[config.mk]
export PLATFORM = ihp-sg13g2
export DESIGN_NAME = video_timing_gen
export DESIGN_NICKNAME = d
export VERILOG_FILES = /design/src/rtl/video_timing_pkg.sv /design/src/rtl/video_pattern_gen.sv /design/src/rtl/video_timing_gen.sv
export SDC_FILE = /design/constraint.sdc
export NUM_CORES = 1
export LEC_CHECK = 0
export BUFFER_PORTS_ARGS = -buffer_cell sg13g2_buf_4
export CORE_MARGIN = 18
export CORE_UTILIZATION = 50
export DETAILED_ROUTE_END_ITERATION = 8
export PLACE_DENSITY = 0.74
export SYNTH_ARGS = -nofsm -noshare
export SYNTH_HDL_FRONTEND = slang
export SYNTH_SLANG_ARGS = --single-unit
export TNS_END_PERCENT = 30
[constraint.sdc]
create_clock -name clk_pixel -period 4 [get_ports clk_pixel]
set_clock_uncertainty 0.2 [all_clocks]
set_input_delay 0.8 -clock clk_pixel [delete_from_list [all_inputs] [get_ports clk_pixel]]
set_output_delay 0.8 -clock clk_pixel [all_outputs]
set_load 0.005 [all_outputs]
[src/rtl/video_timing_pkg.sv]
// Shared constants for the raster timing generator: default 720p60 timing,
// test-pattern encodings and colour-bar palette.
package video_timing_pkg;

  // CEA-861 1280x720p60 timing at 74.25 MHz
  localparam int H_ACTIVE_720 = 1280;
  localparam int H_FP_720     = 110;
  localparam int H_SYNC_720   = 40;
  localparam int H_BP_720     = 220;
  localparam int V_ACTIVE_720 = 720;
  localparam int V_FP_720     = 5;
  localparam int V_SYNC_720   = 5;
  localparam int V_BP_720     = 20;

  // Coordinate widths exported on pix_x / pix_y
  localparam int X_W = 11;
  localparam int Y_W = 10;

  // Test-pattern selector encodings
  typedef enum logic [1:0] {
    PAT_BARS  = 2'd0,
    PAT_GRAD  = 2'd1,
    PAT_SOLID = 2'd2,
    PAT_CHECK = 2'd3
  } pattern_e;

  // Colour-bar palette, {r,g,b}
  localparam logic [23:0] RGB_WHITE   = 24'hFFFFFF;
  localparam logic [23:0] RGB_YELLOW  = 24'hFFFF00;
  localparam logic [23:0] RGB_CYAN    = 24'h00FFFF;
  localparam logic [23:0] RGB_GREEN   = 24'h00FF00;
  localparam logic [23:0] RGB_MAGENTA = 24'hFF00FF;
  localparam logic [23:0] RGB_RED     = 24'hFF0000;
  localparam logic [23:0] RGB_BLUE    = 24'h0000FF;
  localparam logic [23:0] RGB_BLACK   = 24'h000000;

  // Map a bar index (0 = leftmost) to its colour
  function automatic logic [23:0] bar_colour(input logic [2:0] idx);
    logic [23:0] c;
    case (idx)
      3'd0:    c = RGB_WHITE;
      3'd1:    c = RGB_YELLOW;
      3'd2:    c = RGB_CYAN;
      3'd3:    c = RGB_GREEN;
      3'd4:    c = RGB_MAGENTA;
      3'd5:    c = RGB_RED;
      3'd6:    c = RGB_BLUE;
      3'd7:    c = RGB_BLACK;
      default: c = RGB_BLACK;
    endcase
    return c;
  endfunction

endpackage

[src/rtl/video_pattern_gen.sv]
// Output stage: turns the decoded raster position into test-pattern colour
// and registers every output together so colour, syncs, de, coordinates and
// the frame strobe leave on the same clock edge.
module video_pattern_gen
  import video_timing_pkg::*;
#(
  parameter int SYNC_POL = 1
) (
  input  logic              clk_pixel,
  input  logic              rst_n,
  input  logic              de,
  input  logic              hsync,
  input  logic              vsync,
  input  logic              sof,
  input  logic [X_W-1:0]    x,
  input  logic [Y_W-1:0]    y,
  input  logic [2:0]        bar_idx,
  input  logic [7:0]        frame_cnt,
  input  logic [1:0]        pattern,
  input  logic [23:0]       solid_rgb,
  output logic [7:0]        video_r,
  output logic [7:0]        video_g,
  output logic [7:0]        video_b,
  output logic              video_de,
  output logic              video_hsync,
  output logic              video_vsync,
  output logic [X_W-1:0]    pix_x,
  output logic [Y_W-1:0]    pix_y,
  output logic              frame_start
);

  // Electrical level of an asserted sync; idle level is its complement
  localparam logic SYNC_ON = (SYNC_POL != 0) ? 1'b1 : 1'b0;

  logic [23:0] rgb_s;
  logic        hsync_lvl_s;
  logic        vsync_lvl_s;

  // Pattern colour for the current pixel, black whenever de is low
  always_comb begin
    rgb_s = RGB_BLACK;
    if (de) begin
      case (pattern)
        PAT_BARS:  rgb_s = bar_colour(bar_idx);
        PAT_GRAD:  rgb_s = {x[7:0], y[7:0], frame_cnt};
        PAT_SOLID: rgb_s = solid_rgb;
        PAT_CHECK: rgb_s = (x[5] ^ y[5]) ? RGB_WHITE : RGB_BLACK;
        default:   rgb_s = RGB_BLACK;
      endcase
    end else begin
      rgb_s = RGB_BLACK;
    end
  end

  // Translate logical sync assertion into the configured output polarity
  always_comb begin
    hsync_lvl_s = ~SYNC_ON;
    vsync_lvl_s = ~SYNC_ON;
    if (hsync) begin
      hsync_lvl_s = SYNC_ON;
    end else begin
      hsync_lvl_s = ~SYNC_ON;
    end
    if (vsync) begin
      vsync_lvl_s = SYNC_ON;
    end else begin
      vsync_lvl_s = ~SYNC_ON;
    end
  end

  // Output register: all video outputs update together
  always_ff @(posedge clk_pixel or negedge rst_n) begin
    if (!rst_n) begin
      video_r     <= 8'd0;
      video_g     <= 8'd0;
      video_b     <= 8'd0;
      video_de    <= 1'b0;
      video_hsync <= ~SYNC_ON;
      video_vsync <= ~SYNC_ON;
      pix_x       <= {X_W{1'b0}};
      pix_y       <= {Y_W{1'b0}};
      frame_start <= 1'b0;
    end else begin
      video_r     <= rgb_s[23:16];
      video_g     <= rgb_s[15:8];
      video_b     <= rgb_s[7:0];
      video_de    <= de;
      video_hsync <= hsync_lvl_s;
      video_vsync <= vsync_lvl_s;
      pix_x       <= de ? x : {X_W{1'b0}};
      pix_y       <= de ? y : {Y_W{1'b0}};
      frame_start <= sof;
    end
  end

endmodule

[src/rtl/video_timing_gen.sv]
// Raster timing generator for the HDMI transmit path. Stage 0 runs the
// horizontal/vertical counters, stage 1 decodes them into de/syncs/coords
// and tracks the colour-bar index, stage 2 (video_pattern_gen) produces
// the registered outputs. Counter state reaches the outputs 2 cycles later.
module video_timing_gen
  import video_timing_pkg::*;
#(
  parameter int H_ACTIVE = H_ACTIVE_720,
  parameter int H_FP     = H_FP_720,
  parameter int H_SYNC   = H_SYNC_720,
  parameter int H_BP     = H_BP_720,
  parameter int V_ACTIVE = V_ACTIVE_720,
  parameter int V_FP     = V_FP_720,
  parameter int V_SYNC   = V_SYNC_720,
  parameter int V_BP     = V_BP_720,
  parameter int SYNC_POL = 1
) (
  input  logic           clk_pixel,
  input  logic           rst_n,
  input  logic           enable,
  input  logic [1:0]     pattern_sel,
  input  logic [23:0]    solid_rgb,
  output logic [7:0]     video_r,
  output logic [7:0]     video_g,
  output logic [7:0]     video_b,
  output logic           video_de,
  output logic           video_hsync,
  output logic           video_vsync,
  output logic [10:0]    pix_x,
  output logic [9:0]     pix_y,
  output logic           frame_start
);

  localparam int H_TOTAL = H_ACTIVE + H_FP + H_SYNC + H_BP;
  localparam int V_TOTAL = V_ACTIVE + V_FP + V_SYNC + V_BP;

  localparam logic [X_W-1:0] H_LAST     = X_W'(H_TOTAL - 1);
  localparam logic [X_W-1:0] H_ACT_END  = X_W'(H_ACTIVE);
  localparam logic [X_W-1:0] HS_START   = X_W'(H_ACTIVE + H_FP);
  localparam logic [X_W-1:0] HS_END     = X_W'(H_ACTIVE + H_FP + H_SYNC);
  localparam logic [X_W-1:0] BAR_LAST   = X_W'(H_ACTIVE / 8 - 1);
  localparam logic [Y_W-1:0] V_LAST     = Y_W'(V_TOTAL - 1);
  localparam logic [Y_W-1:0] V_ACT_END  = Y_W'(V_ACTIVE);
  localparam logic [Y_W-1:0] VS_START   = Y_W'(V_ACTIVE + V_FP);
  localparam logic [Y_W-1:0] VS_END     = Y_W'(V_ACTIVE + V_FP + V_SYNC);

  // Stage 0 state
  logic [X_W-1:0] h_cnt_r;
  logic [Y_W-1:0] v_cnt_r;
  logic [7:0]     frame_cnt_r;
  logic [1:0]     pattern_r;
  logic           h_wrap_s;
  logic           v_wrap_s;
  logic           origin_s;

  // Stage 1 decode
  logic           de_s;
  logic           hsync_s;
  logic           vsync_s;
  logic           sof_s;
  logic           de_r;
  logic           hsync_r;
  logic           vsync_r;
  logic           sof_r;
  logic [X_W-1:0] x_r;
  logic [Y_W-1:0] y_r;

  // Colour-bar tracking, aligned with stage 1
  logic [X_W-1:0] bar_cnt_s;
  logic [2:0]     bar_idx_s;
  logic [X_W-1:0] bar_cnt_r;
  logic [2:0]     bar_idx_r;

  // Wrap and origin detection on the raw counters
  always_comb begin
    h_wrap_s = 1'b0;
    v_wrap_s = 1'b0;
    origin_s = 1'b0;
    if (h_cnt_r == H_LAST) begin
      h_wrap_s = 1'b1;
    end else begin
      h_wrap_s = 1'b0;
    end
    if (v_cnt_r == V_LAST) begin
      v_wrap_s = 1'b1;
    end else begin
      v_wrap_s = 1'b0;
    end
    if ((h_cnt_r == {X_W{1'b0}}) && (v_cnt_r == {Y_W{1'b0}})) begin
      origin_s = 1'b1;
    end else begin
      origin_s = 1'b0;
    end
  end

  // Pixel and line counters; disabled raster is parked at the origin
  always_ff @(posedge clk_pixel or negedge rst_n) begin
    if (!rst_n) begin
      h_cnt_r <= {X_W{1'b0}};
      v_cnt_r <= {Y_W{1'b0}};
    end else if (!enable) begin
      h_cnt_r <= {X_W{1'b0}};
      v_cnt_r <= {Y_W{1'b0}};
    end else if (h_wrap_s) begin
      h_cnt_r <= {X_W{1'b0}};
      if (v_wrap_s) begin
        v_cnt_r <= {Y_W{1'b0}};
      end else begin
        v_cnt_r <= v_cnt_r + Y_W'(1);
      end
    end else begin
      h_cnt_r <= h_cnt_r + X_W'(1);
    end
  end

  // Frame counter steps as the raster wraps so a whole frame shares one value
  always_ff @(posedge clk_pixel or negedge rst_n) begin
    if (!rst_n) begin
      frame_cnt_r <= 8'd0;
    end else if (enable && h_wrap_s && v_wrap_s) begin
      frame_cnt_r <= frame_cnt_r + 8'd1;
    end else begin
      frame_cnt_r <= frame_cnt_r;
    end
  end

  // Pattern selection is sampled only at the origin so frames never tear
  always_ff @(posedge clk_pixel or negedge rst_n) begin
    if (!rst_n) begin
      pattern_r <= PAT_BARS;
    end else if (origin_s) begin
      pattern_r <= pattern_sel;
    end else begin
      pattern_r <= pattern_r;
    end
  end

  // Active-area and sync window decode, all blanked while disabled
  always_comb begin
    de_s    = 1'b0;
    hsync_s = 1'b0;
    vsync_s = 1'b0;
    sof_s   = 1'b0;
    if (enable) begin
      de_s    = (h_cnt_r < H_ACT_END) && (v_cnt_r < V_ACT_END);
      hsync_s = (h_cnt_r >= HS_START) && (h_cnt_r < HS_END);
      vsync_s = (v_cnt_r >= VS_START) && (v_cnt_r < VS_END);
      sof_s   = origin_s;
    end else begin
      de_s    = 1'b0;
      hsync_s = 1'b0;
      vsync_s = 1'b0;
      sof_s   = 1'b0;
    end
  end

  // Bar index advances every H_ACTIVE/8 pixels and saturates on the last bar
  always_comb begin
    bar_cnt_s = bar_cnt_r;
    bar_idx_s = bar_idx_r;
    if (h_cnt_r == {X_W{1'b0}}) begin
      bar_cnt_s = {X_W{1'b0}};
      bar_idx_s = 3'd0;
    end else if (bar_cnt_r == BAR_LAST) begin
      bar_cnt_s = {X_W{1'b0}};
      if (bar_idx_r == 3'd7) begin
        bar_idx_s = 3'd7;
      end else begin
        bar_idx_s = bar_idx_r + 3'd1;
      end
    end else begin
      bar_cnt_s = bar_cnt_r + X_W'(1);
      bar_idx_s = bar_idx_r;
    end
  end

  // Stage 1 register: decoded timing plus coordinates of the same pixel
  always_ff @(posedge clk_pixel or negedge rst_n) begin
    if (!rst_n) begin
      de_r      <= 1'b0;
      hsync_r   <= 1'b0;
      vsync_r   <= 1'b0;
      sof_r     <= 1'b0;
      x_r       <= {X_W{1'b0}};
      y_r       <= {Y_W{1'b0}};
      bar_cnt_r <= {X_W{1'b0}};
      bar_idx_r <= 3'd0;
    end else begin
      de_r      <= de_s;
      hsync_r   <= hsync_s;
      vsync_r   <= vsync_s;
      sof_r     <= sof_s;
      x_r       <= de_s ? h_cnt_r : {X_W{1'b0}};
      y_r       <= de_s ? v_cnt_r : {Y_W{1'b0}};
      bar_cnt_r <= bar_cnt_s;
      bar_idx_r <= bar_idx_s;
    end
  end

  video_pattern_gen #(
    .SYNC_POL (SYNC_POL)
  ) u_pattern (
    .clk_pixel   (clk_pixel),
    .rst_n       (rst_n),
    .de          (de_r),
    .hsync       (hsync_r),
    .vsync       (vsync_r),
    .sof         (sof_r),
    .x           (x_r),
    .y           (y_r),
    .bar_idx     (bar_idx_r),
    .frame_cnt   (frame_cnt_r),
    .pattern     (pattern_r),
    .solid_rgb   (solid_rgb),
    .video_r     (video_r),
    .video_g     (video_g),
    .video_b     (video_b),
    .video_de    (video_de),
    .video_hsync (video_hsync),
    .video_vsync (video_vsync),
    .pix_x       (pix_x),
    .pix_y       (pix_y),
    .frame_start (frame_start)
  );

endmodule

# Word level (Yosys, flattened, before mapping)
# Memories as Yosys holds them, arrays and structs flattened.
# Index checks and enable logic that the tools add are counted.
# totals
input_bits	29
mem_count	1
latch_bits	0
elab_cells	78
rom_bits	192
register_bits	119
mem_bits_rw	0
out_inout_bits	49
# op_classes
n_shift	0
eq_ne	8
div_mod_pow	0
muxes	26
bitwise_logic	1
magnitude_cmp	6
mul	0
n_reduce_logical	10
n_addsub	5
# memory_table
memory	words	width	rd	rd_clocked_by_memory_dff	wr	line	text
(no name shown)	8	24	1	0	0	video_timing_pkg.sv:40	case (idx)
# ops
cell	count
$pmux W24 S4	1
$mux W11	6
$mux W10	5
$mux W24	2
$add A11 B1 Y11 const B	2
$lt A11 B11 Y1 const B	2
$lt A10 B10 Y1 const B	2
$eq A11 B11 Y1 const B	1
$eq A11 B8 Y1 const B	1
$ge A11 B11 Y1 const B	1
$logic_not A11 Y1	1
$add A10 B1 Y10 const B	1
$eq A10 B10 Y1 const B	1
$ge A10 B10 Y1 const B	1
$logic_not A10 Y1	1
$mux W1	9
$mux W3	3
$add A8 B1 Y8 const B	1
$logic_and A1 B1 Y1	6
$eq A2 B2 Y1 const B	2
$add A3 B1 Y3 const B	1
$eq A3 B3 Y1 const B	1
$eq A2 B1 Y1 const B	1
$logic_not A2 Y1	1
3 further kinds	3

# Logic depth before layout (Yosys ltp)
# Gate-level depths: netlist of run 1.
# depth
word_depth	5
mapped_depth	7
depth_no_buf	4

# Cells and area by module
# From an unflattened synthesis of run 1, not the netlist that was laid out.
# unflattened
cells_unflattened	444
hier_area_um2	9165.3
# by_module_without_submodules
mod	cells_per_inst	seq_area_each_um2	area_each_um2	n_inst
video_timing_gen	303	3429.2	5802.5	1
video_pattern_gen	141	2400.5	3362.9	1

# Worst setup path before layout of run 1
# Ideal clock, no wire load.
# synth_timing
path_type	input to register
from	in enable
to	reg frame_cnt_r[7]
cell_stages	5
path_slack_ns	2.093
n_path_buf	1
setup_ns	0.124
arrival_ns	1.583
required_time_ns	3.676
path_cell_list	buf_1 -> and4_1 -> nand3_1 -> nor4_1 -> xor2_1
# synth_via
elab_chain_len	2
# synth_rtl
item	line	text
start, declared	video_timing_gen.sv:20	input logic enable,
$logic_and A1 B1 Y1 (2 in a row)	video_timing_gen.sv:120	end else if (enable && h_wrap_s && v_wrap_s) begin
end signal, assigned	video_timing_gen.sv:121	frame_cnt_r <= frame_cnt_r + 8'd1;
end signal, assigned	video_timing_gen.sv:123	frame_cnt_r <= frame_cnt_r;
end, declared	video_timing_gen.sv:50	logic [7:0] frame_cnt_r;
# Every way passes these cells.
# A chain may end at the register's enable or synchronous reset.

# Final worst setup path of run 1
# layout_timing
from	reg h_cnt_r[0]
to	reg frame_cnt_r[7]
# layout_via
elab_chain_len	4
# layout_rtl
item	line	text
start, declared	video_timing_gen.sv:48	logic [X_W-1:0] h_cnt_r;
start signal, assigned	video_timing_gen.sv:99	h_cnt_r <= {X_W{1'b0}};
start signal, assigned	video_timing_gen.sv:102	h_cnt_r <= {X_W{1'b0}};
start signal, assigned	video_timing_gen.sv:105	h_cnt_r <= {X_W{1'b0}};
$eq A11 B11 Y1	video_timing_gen.sv:79	if (h_cnt_r == H_LAST) begin
$mux W1	video_timing_gen.sv:79	
$logic_and A1 B1 Y1 (2 in a row)	video_timing_gen.sv:120	
# Every way passes these cells.

==> results.yml, run 1 <==
floorplan:
  design.core.area_mm2: 0.01778
  io_pins: 78
  dieWidth_um: 171.0
  initial_cell_density_of_the_core: 0.5126
  num_rows: 35
  dieHeight_um: 171.0
  n_tap_cell: 0
  floorplan.die_area_mm2: 0.02924
critical_path:
  critical-path-max-stage-delay_ns: 0.35
  signal_arrival_time_at_the_worst_endpoint_ns: 1.95
  cp_slowest_cell: "nand4_1"
  start_kind: "flop"
  timing.critical_path.fanout_max: 8
  worstSetupEndpointType: "flop"
  r2r_setup_slack_ns: 2.14
  criticalPathCategory: "reg2reg"
  critPathRequiredTime_ns: 4.09
  crit_chain: "nand4_1, or4_1, buf_1, nor4_1, xor2_1"
timing:
  timing.slew.headroom: 0.7831
  min_period_over_period: 0.4651
  rsz0062_at_grt: "no"
  timing.setup.tns_ns: 0
  final_hold_viol_count: 0
  drv_fanout: 1
  fmax_ghz: 0.5376
  post-route-min-period_ns: 1.860
  max_slew_violations: 0
  timing.final.setup_violations: 0
  transition_time_at_the_pin_with_the_least_slew_margin_ns: 0.5439
clock_network:
  h_tree_lvls: 5
  cts_buffers: 49
  clock_tree.root_cell: "buf_4"
  cts_sinks: 119
  insertion_delay_ns: 0.42
  worst_setup_hold_path_clk_slew_ns: 0.03
  cts-root-to-sink-buffers: 3
  cts_tree: "done"
synthesis:
  postSynthRegisterBits: 119
  mappedNetlistNets: 471
  mean_instance_size_in_the_synthesized_netlist_um2: 20.62
  postSynthCellCount: 442
  ys_warn_count: 1
  yosysSeqAreaShare: 0.6397
  synth_cell_type_count: 29
  synth.cell_area_mm2: 0.009114
global_routing:
  grt_util_all_layers: 0.07783
  first_pass_grt_wire_length_mm: 26.04
  grt_antenna_before_repair: 0
  grt_overflow: 0
  first_global_vias: 3861
  grt_max_degree: 17
detailed_routing:
  drt_first_iter_violations: 205
  metal4_wirelength_um: 539
  route.vias.total: 3830
  wl_per_cell_um: 27.51
  routed_wl_mm: 16.45
  drt-vias-per-instance: 6.405
  metal2Wirelength_mm: 9.008
  drc_errors: 0
  drt_pass1_iterations: 4
  wl_metal3_mm: 6.886
  ant_nets: 0
placement:
  routabilityCongestion: 0.4433
  detailedPlacementHpwl_mm: 11.93
  portBuffers: 77
min_path:
  hp-class: "reg2reg"
final_layout:
  area_growth_synth_to_finish_pct: 23.63
  drive_gt1_frac: 0.2224
  final_net_count: 620
  antenna_cells: 0
  fraction_of_the_core_area_covered_by_cells_at_the_end_of_the_flow: 0.6337
  fill_cells: 841
flow_run:
  cap_viol_max_count: 0
status:
  violations: "max-fanout violations"
  run_status: "finished, violations left"
power_and_ir_drop:
  p_leak_nw: 486.7
  total_switching_power_mw: 0.4622
  comb_power_share: 0.063
  irDropWorstVdd_mv: 4.349
  sw_frac_of_total: 0.1633
  share_clk_of_total_power: 0.335
  seq_power_share: 0.602
  powerDensity_mw_per_mm2: 251.1
  p_int_mw: 2.367
[registers in the layout, indices dropped and copies added, names as in the netlist, 3 cells and up]
name and flops:
u_pattern.pix_y 10, bar_idx_r 3, x_r 11, bar_cnt_r 11, h_cnt_r 11, u_pattern.video_g 8, u_pattern.video_b 8, u_pattern.video_r 8
frame_cnt_r 8, u_pattern.pix_x 11, v_cnt_r 10, y_r 10
[layout by cell type, fill, tap and decap left out, types with 14 or more instances in the layout]
| master | count |
|---|---|
| inv_1 | 21 |
| buf_4 | 110 |
| buf_1 | 44 |
| xor2_1 | 17 |
| nand3_1 | 14 |
| nor2_1 | 35 |
| a22oi_1 | 26 |
| dfrbpq_1 | 119 |
| nand2_1 | 17 |
| a21oi_1 | 32 |
| and2_1 | 47 |
| buf_8 | 16 |
| nand4_1 | 14 |
[worst paths after layout]
kind	from	endpoint	cells after the start
max	h_cnt_r[0]	frame_cnt_r[7]	5
min reg2reg	vsync_r	u_pattern.video_vsync	0
min in group asynchronous	rst_n	pattern_r[1]	1
min	vsync_r	u_pattern.video_vsync	0
max in group asynchronous	rst_n	u_pattern.video_b[5]	5
max reg2reg	h_cnt_r[0]	frame_cnt_r[7]	5
[worst max-delay path, delay by kind of cell (launching register included)]
kind | cells | cell delay, ns
simple gates | 3 | 0.89
flops | 1 | 0.30
buf+inv | 1 | 0.20
xor+xnor | 1 | 0.15
[cell usage after synthesis]
| cell type | n | share of area |
|---|---|---|
| dfrbpq_1 | 119 | 0.64 |
| and2_1 | 47 | 0.047 |
| nor2_1 | 35 | 0.028 |
| a21oi_1 | 32 | 0.032 |
| a22oi_1 | 26 | 0.031 |
| buf_1 | 21 | 0.017 |
| nand2_1 | 17 | 0.014 |
| xor2_1 | 17 | 0.027 |
| nand3_1 | 14 | 0.014 |
| nand4_1 | 14 | 0.017 |
| xnor2_1 | 13 | 0.021 |
| inv_1 | 12 | 0.0072 |
| nor3_1 | 11 | 0.011 |
| and4_1 | 10 | 0.016 |
| o21ai_1 | 9 | 0.0090 |
| nor4_2 | 7 | 0.017 |
| a221oi_1 | 6 | 0.0096 |
| nor2b_1 | 5 | 0.0050 |
| nand3b_1 | 4 | 0.0056 |
| nor4_1 | 4 | 0.0048 |
| or4_1 | 4 | 0.0064 |
| and3_1 | 3 | 0.0042 |
| mux2_1 | 3 | 0.0060 |
| buf_4 | 2 | 0.0032 |
| or2_1 | 2 | 0.0020 |
| or3_1 | 2 | 0.0028 |
| a21o_1 | 1 | 0.0014 |
| buf_8 | 1 | 0.0026 |
| nand2b_1 | 1 | 0.0010 |
[power groups by stage]
| stage | clock (mW) | sequential [mW] | combinational [mW] |
|---|---|---|---|
| after CTS | 0.958 | 1.70 | 0.179 |
| after global placement | 0 | 1.72 | 0.173 |
| final | 0.948 | 1.70 | 0.178 |
| after global routing | 1.02 | 1.71 | 0.195 |
| after detailed placement | 0 | 1.72 | 0.177 |
| after floorplan | 0 | 1.72 | 0.0707 |
[kinds of logic (layout without fill, tap and decap cells)]
family                 Yosys count  after routing  synth area share
AND/OR/NAND/NOR                180            180            0.1941
flip-flops                     119            119            0.6397
AO/OA/AOI/OAI                   74             74           0.08272
buffers and inverters           36            192           0.02967
XOR/XNOR                        30             30           0.04779
multiplexers                     3              3          0.005973
[routing by layer]
metal / track usage / part of all wire
Metal3: 0.1113 / 0.42
Metal4: 0.0009369 / 0.033
Metal5: 0 / 0.00079
Metal2: 0.2105 / 0.55
[cell type report]
cell class,count,area (µm²),area share
sequential,119,5830,0.5174
multi-input combinational,287,3014,0.2675
timing repair buffer,122,1453,0.1290
clock buffer,49,856.4,0.07601
inverter,12,65.32,0.005797
clock inverter,9,48.99,0.004348
[per-stage QoR]
stage	worst slack [ns]	hold WS, ns	power [mW]	area (µm²)	std cells
final	2.140	0.0005043	2.830	11270	598
after global routing	2.029	0.004547	2.926	11270	598
after CTS	2.175	0.003018	2.841	11270	598
after detailed placement	1.848	-0.01397	1.897	10350	539
after global placement	1.898	-0.01339	1.892	10350	539
after floorplan	2.093	-0.01642	1.787	9114	442
[repair_timing]
item / CTS / global route
hold buffers: 1 / 0
endpoints found under the hold margin: 1 / 0
resized for setup: 0 / 0
setup buffers: 0 / 0
Power figures use the tool's default switching activity.
==> run 2, diff against run 1 <==
--- a/config.mk
+++ b/config.mk
@@ -9,7 +9,7 @@
 export CORE_MARGIN = 18
 export CORE_UTILIZATION = 50
 export DETAILED_ROUTE_END_ITERATION = 8
-export PLACE_DENSITY = 0.74
+export PLACE_DENSITY = 0.77
 export SYNTH_ARGS = -nofsm -noshare
 export SYNTH_HDL_FRONTEND = slang
 export SYNTH_SLANG_ARGS = --single-unit
==> constraint.sdc (replaced) <==
create_clock -name clk_pixel -period 1.6 [get_ports clk_pixel]
set_clock_uncertainty 0.2 [all_clocks]
set_input_delay 0.32 -clock clk_pixel [delete_from_list [all_inputs] [get_ports clk_pixel]]
set_output_delay 0.32 -clock clk_pixel [all_outputs]
set_load 0.005 [all_outputs]
==> run 2 against run 1 <==
  * The run still ends with max-fanout violations unresolved
  * Flip-flop and latch count unchanged
  * Total power grew to 2.6 times the previous value
  * Via count increased by 8.9%
  * Largest power group unchanged
  * Highest routed layer is now Metal4
==> results.yml, run 2 (synthesis results as in run 1) <==
status:
  run_status: "finished, violations left"
  violations: "max-fanout violations"
critical_path:
  criticalPathCategory: "reg2reg"
  critical_path_buf_inv_count: 1
  signal_arrival_time_at_the_worst_endpoint_ns: 1.56
  critPathRequiredTime_ns: 1.66
  cp_top_family: "simple AND/OR/NAND/NOR gates"
  critical-path-max-stage-delay_ns: 0.27
  worstSetupEndpointType: "flop"
  cp_slowest_cell: "dfrbpq_1"
  crit_chain: "nand2_1, or4_1, buf_1, or3_1, a221oi_1"
  start_kind: "flop"
  timing.critical_path.fanout_max: 7
global_routing:
  grt_overflow: 0
  first_global_vias: 4133
  grt_antenna_before_repair: 0
  grt_util_all_layers: 0.08642
  grt_max_degree: 17
  first_pass_grt_wire_length_mm: 28.89
power_and_ir_drop:
  powerDensity_mw_per_mm2: 603.3
  irDropWorstVdd_mv: 8.945
  p_leak_nw: 464.1
  total_power_mw: 7.227
clock_network:
  cts_sinks: 119
  worst_setup_hold_path_clk_slew_ns: 0.04
  cts_tree: "done"
  h_tree_lvls: 5
  insertion_delay_ns: 0.42
  clock_tree.root_cell: "buf_4"
  cts-root-to-sink-buffers: 3
  cts_buffers: 49
detailed_routing:
  routed_wl_mm: 18.05
  drt_pass1_iterations: 4
  drt_first_iter_violations: 341
  route.vias.total: 4170
  drc_errors: 0
  ant_nets: 0
  wl_per_cell_um: 27.86
  drt-vias-per-instance: 6.435
placement:
  detailedPlacementHpwl_mm: 11.86
  routabilityCongestion: 0.4355
  portBuffers: 77
floorplan:
  io_pins: 78
  dieHeight_um: 171.0
  dieWidth_um: 171.0
  n_tap_cell: 0
  design.core.area_mm2: 0.01778
  num_rows: 35
  initial_cell_density_of_the_core: 0.5126
  floorplan.die_area_mm2: 0.02924
timing:
  timing.final.setup_violations: 0
  final_hold_viol_count: 0
  timing.slew.headroom: 0.8393
  rsz0062_at_grt: "no"
  timing.setup.tns_ns: 0
  max_slew_violations: 0
  post-route-min-period_ns: 1.497
  drv_fanout: 1
  min_period_over_period: 0.9354
  fmax_ghz: 0.6682
  transition_time_at_the_pin_with_the_least_slew_margin_ns: 0.4028
flow_run:
  cap_viol_max_count: 0
final_layout:
  leading_cell_types_in_the_layout_fill_and_taps_excluded: "dfrbpq_1, buf_4, buf_1"
  footprint_of_the_multi_input_gates_mm2: 0.003017
  area.sequential_mm2: 0.005830
  area_growth_synth_to_finish_pct: 31.44
  final_net_count: 670
  fill_cells: 767
  drive_gt1_frac: 0.2269
  mostFrequentLayoutCell: "dfrbpq_1"
  antenna_cells: 0
  fraction_of_the_core_area_covered_by_cells_at_the_end_of_the_flow: 0.6737
min_path:
  hp-class: "reg2reg"
run 2: metal layers:
layer,part of all wire,up-vias,global-route usage,wire length (µm)
Metal3,0.38,154,0.1144,6858
Metal4,0.049,0,0,890
Metal2,0.57,1952,0.2466,10300
Metal5,0,-,0,0
Metal1,-,2064,-,-
run 2: layout make-up:
| cell class | count | area share |
|---|---|---|
| Sequential cell | 119 | 0.4867 |
| Multi-Input combinational cell | 287 | 0.2519 |
| Timing Repair Buffer | 172 | 0.1804 |
| Clock buffer | 49 | 0.07149 |
| Inverter | 12 | 0.005453 |
| Clock inverter | 9 | 0.004090 |
run 2: through the flow:
step	worst slack, ns	hold WS, ns	area, µm²	cells
2_1_floorplan	0.1544	-0.01642	9114	442
3_3_place_gp	0.1541	-0.01409	10560	558
3_5_place_dp	0.1262	-0.01551	10560	559
4_1_cts	0.1190	0.05698	11980	648
5_1_grt	0.006960	0.06695	11980	648
6_report	0.1033	0.06151	11980	648
run 2: repair_timing:
| item | CTS | global route |
|---|---|---|
| endpoints found under the hold margin | 39 | 0 |
| setup buffers | 0 | 0 |
| resized for setup | 0 | 1 |
| hold buffers | 31 | 0 |
| setup endpoints to repair | 0 | 1 |
run 2: power breakdown:
group / total [mW] / switching [mW] / internal, mW
registers: 4.25 / 0.0490 / 4.20
logic: 0.554 / 0.266 / 0.288
clock network: 2.42 / 0.922 / 1.50
total: 7.23 / 1.24 / 5.99
run 2: final timing paths:
kind	startpoint	to	slack, ns	cells past startpoint
setup reg to reg	h_cnt_r[5]	v_cnt_r[7]	0.10	5
hold reg to reg	x_r[10]	u_pattern.pix_x[10]	0.06	1
min in group asynchronous	rst_n	u_pattern.video_b[2]	0.29	2
max in group asynchronous	rst_n	u_pattern.pix_x[1]	0.47	4
setup / recovery	h_cnt_r[5]	v_cnt_r[7]	0.10	5
hold / removal	x_r[10]	u_pattern.pix_x[10]	0.06	1
run 2: worst register-to-register path, stage by stage (launching register included):
cell      delay (ns)
dfrbpq_1        0.27
nand2_1         0.14
or4_1           0.26
buf_1           0.14
or3_1           0.16
a221oi_1        0.18
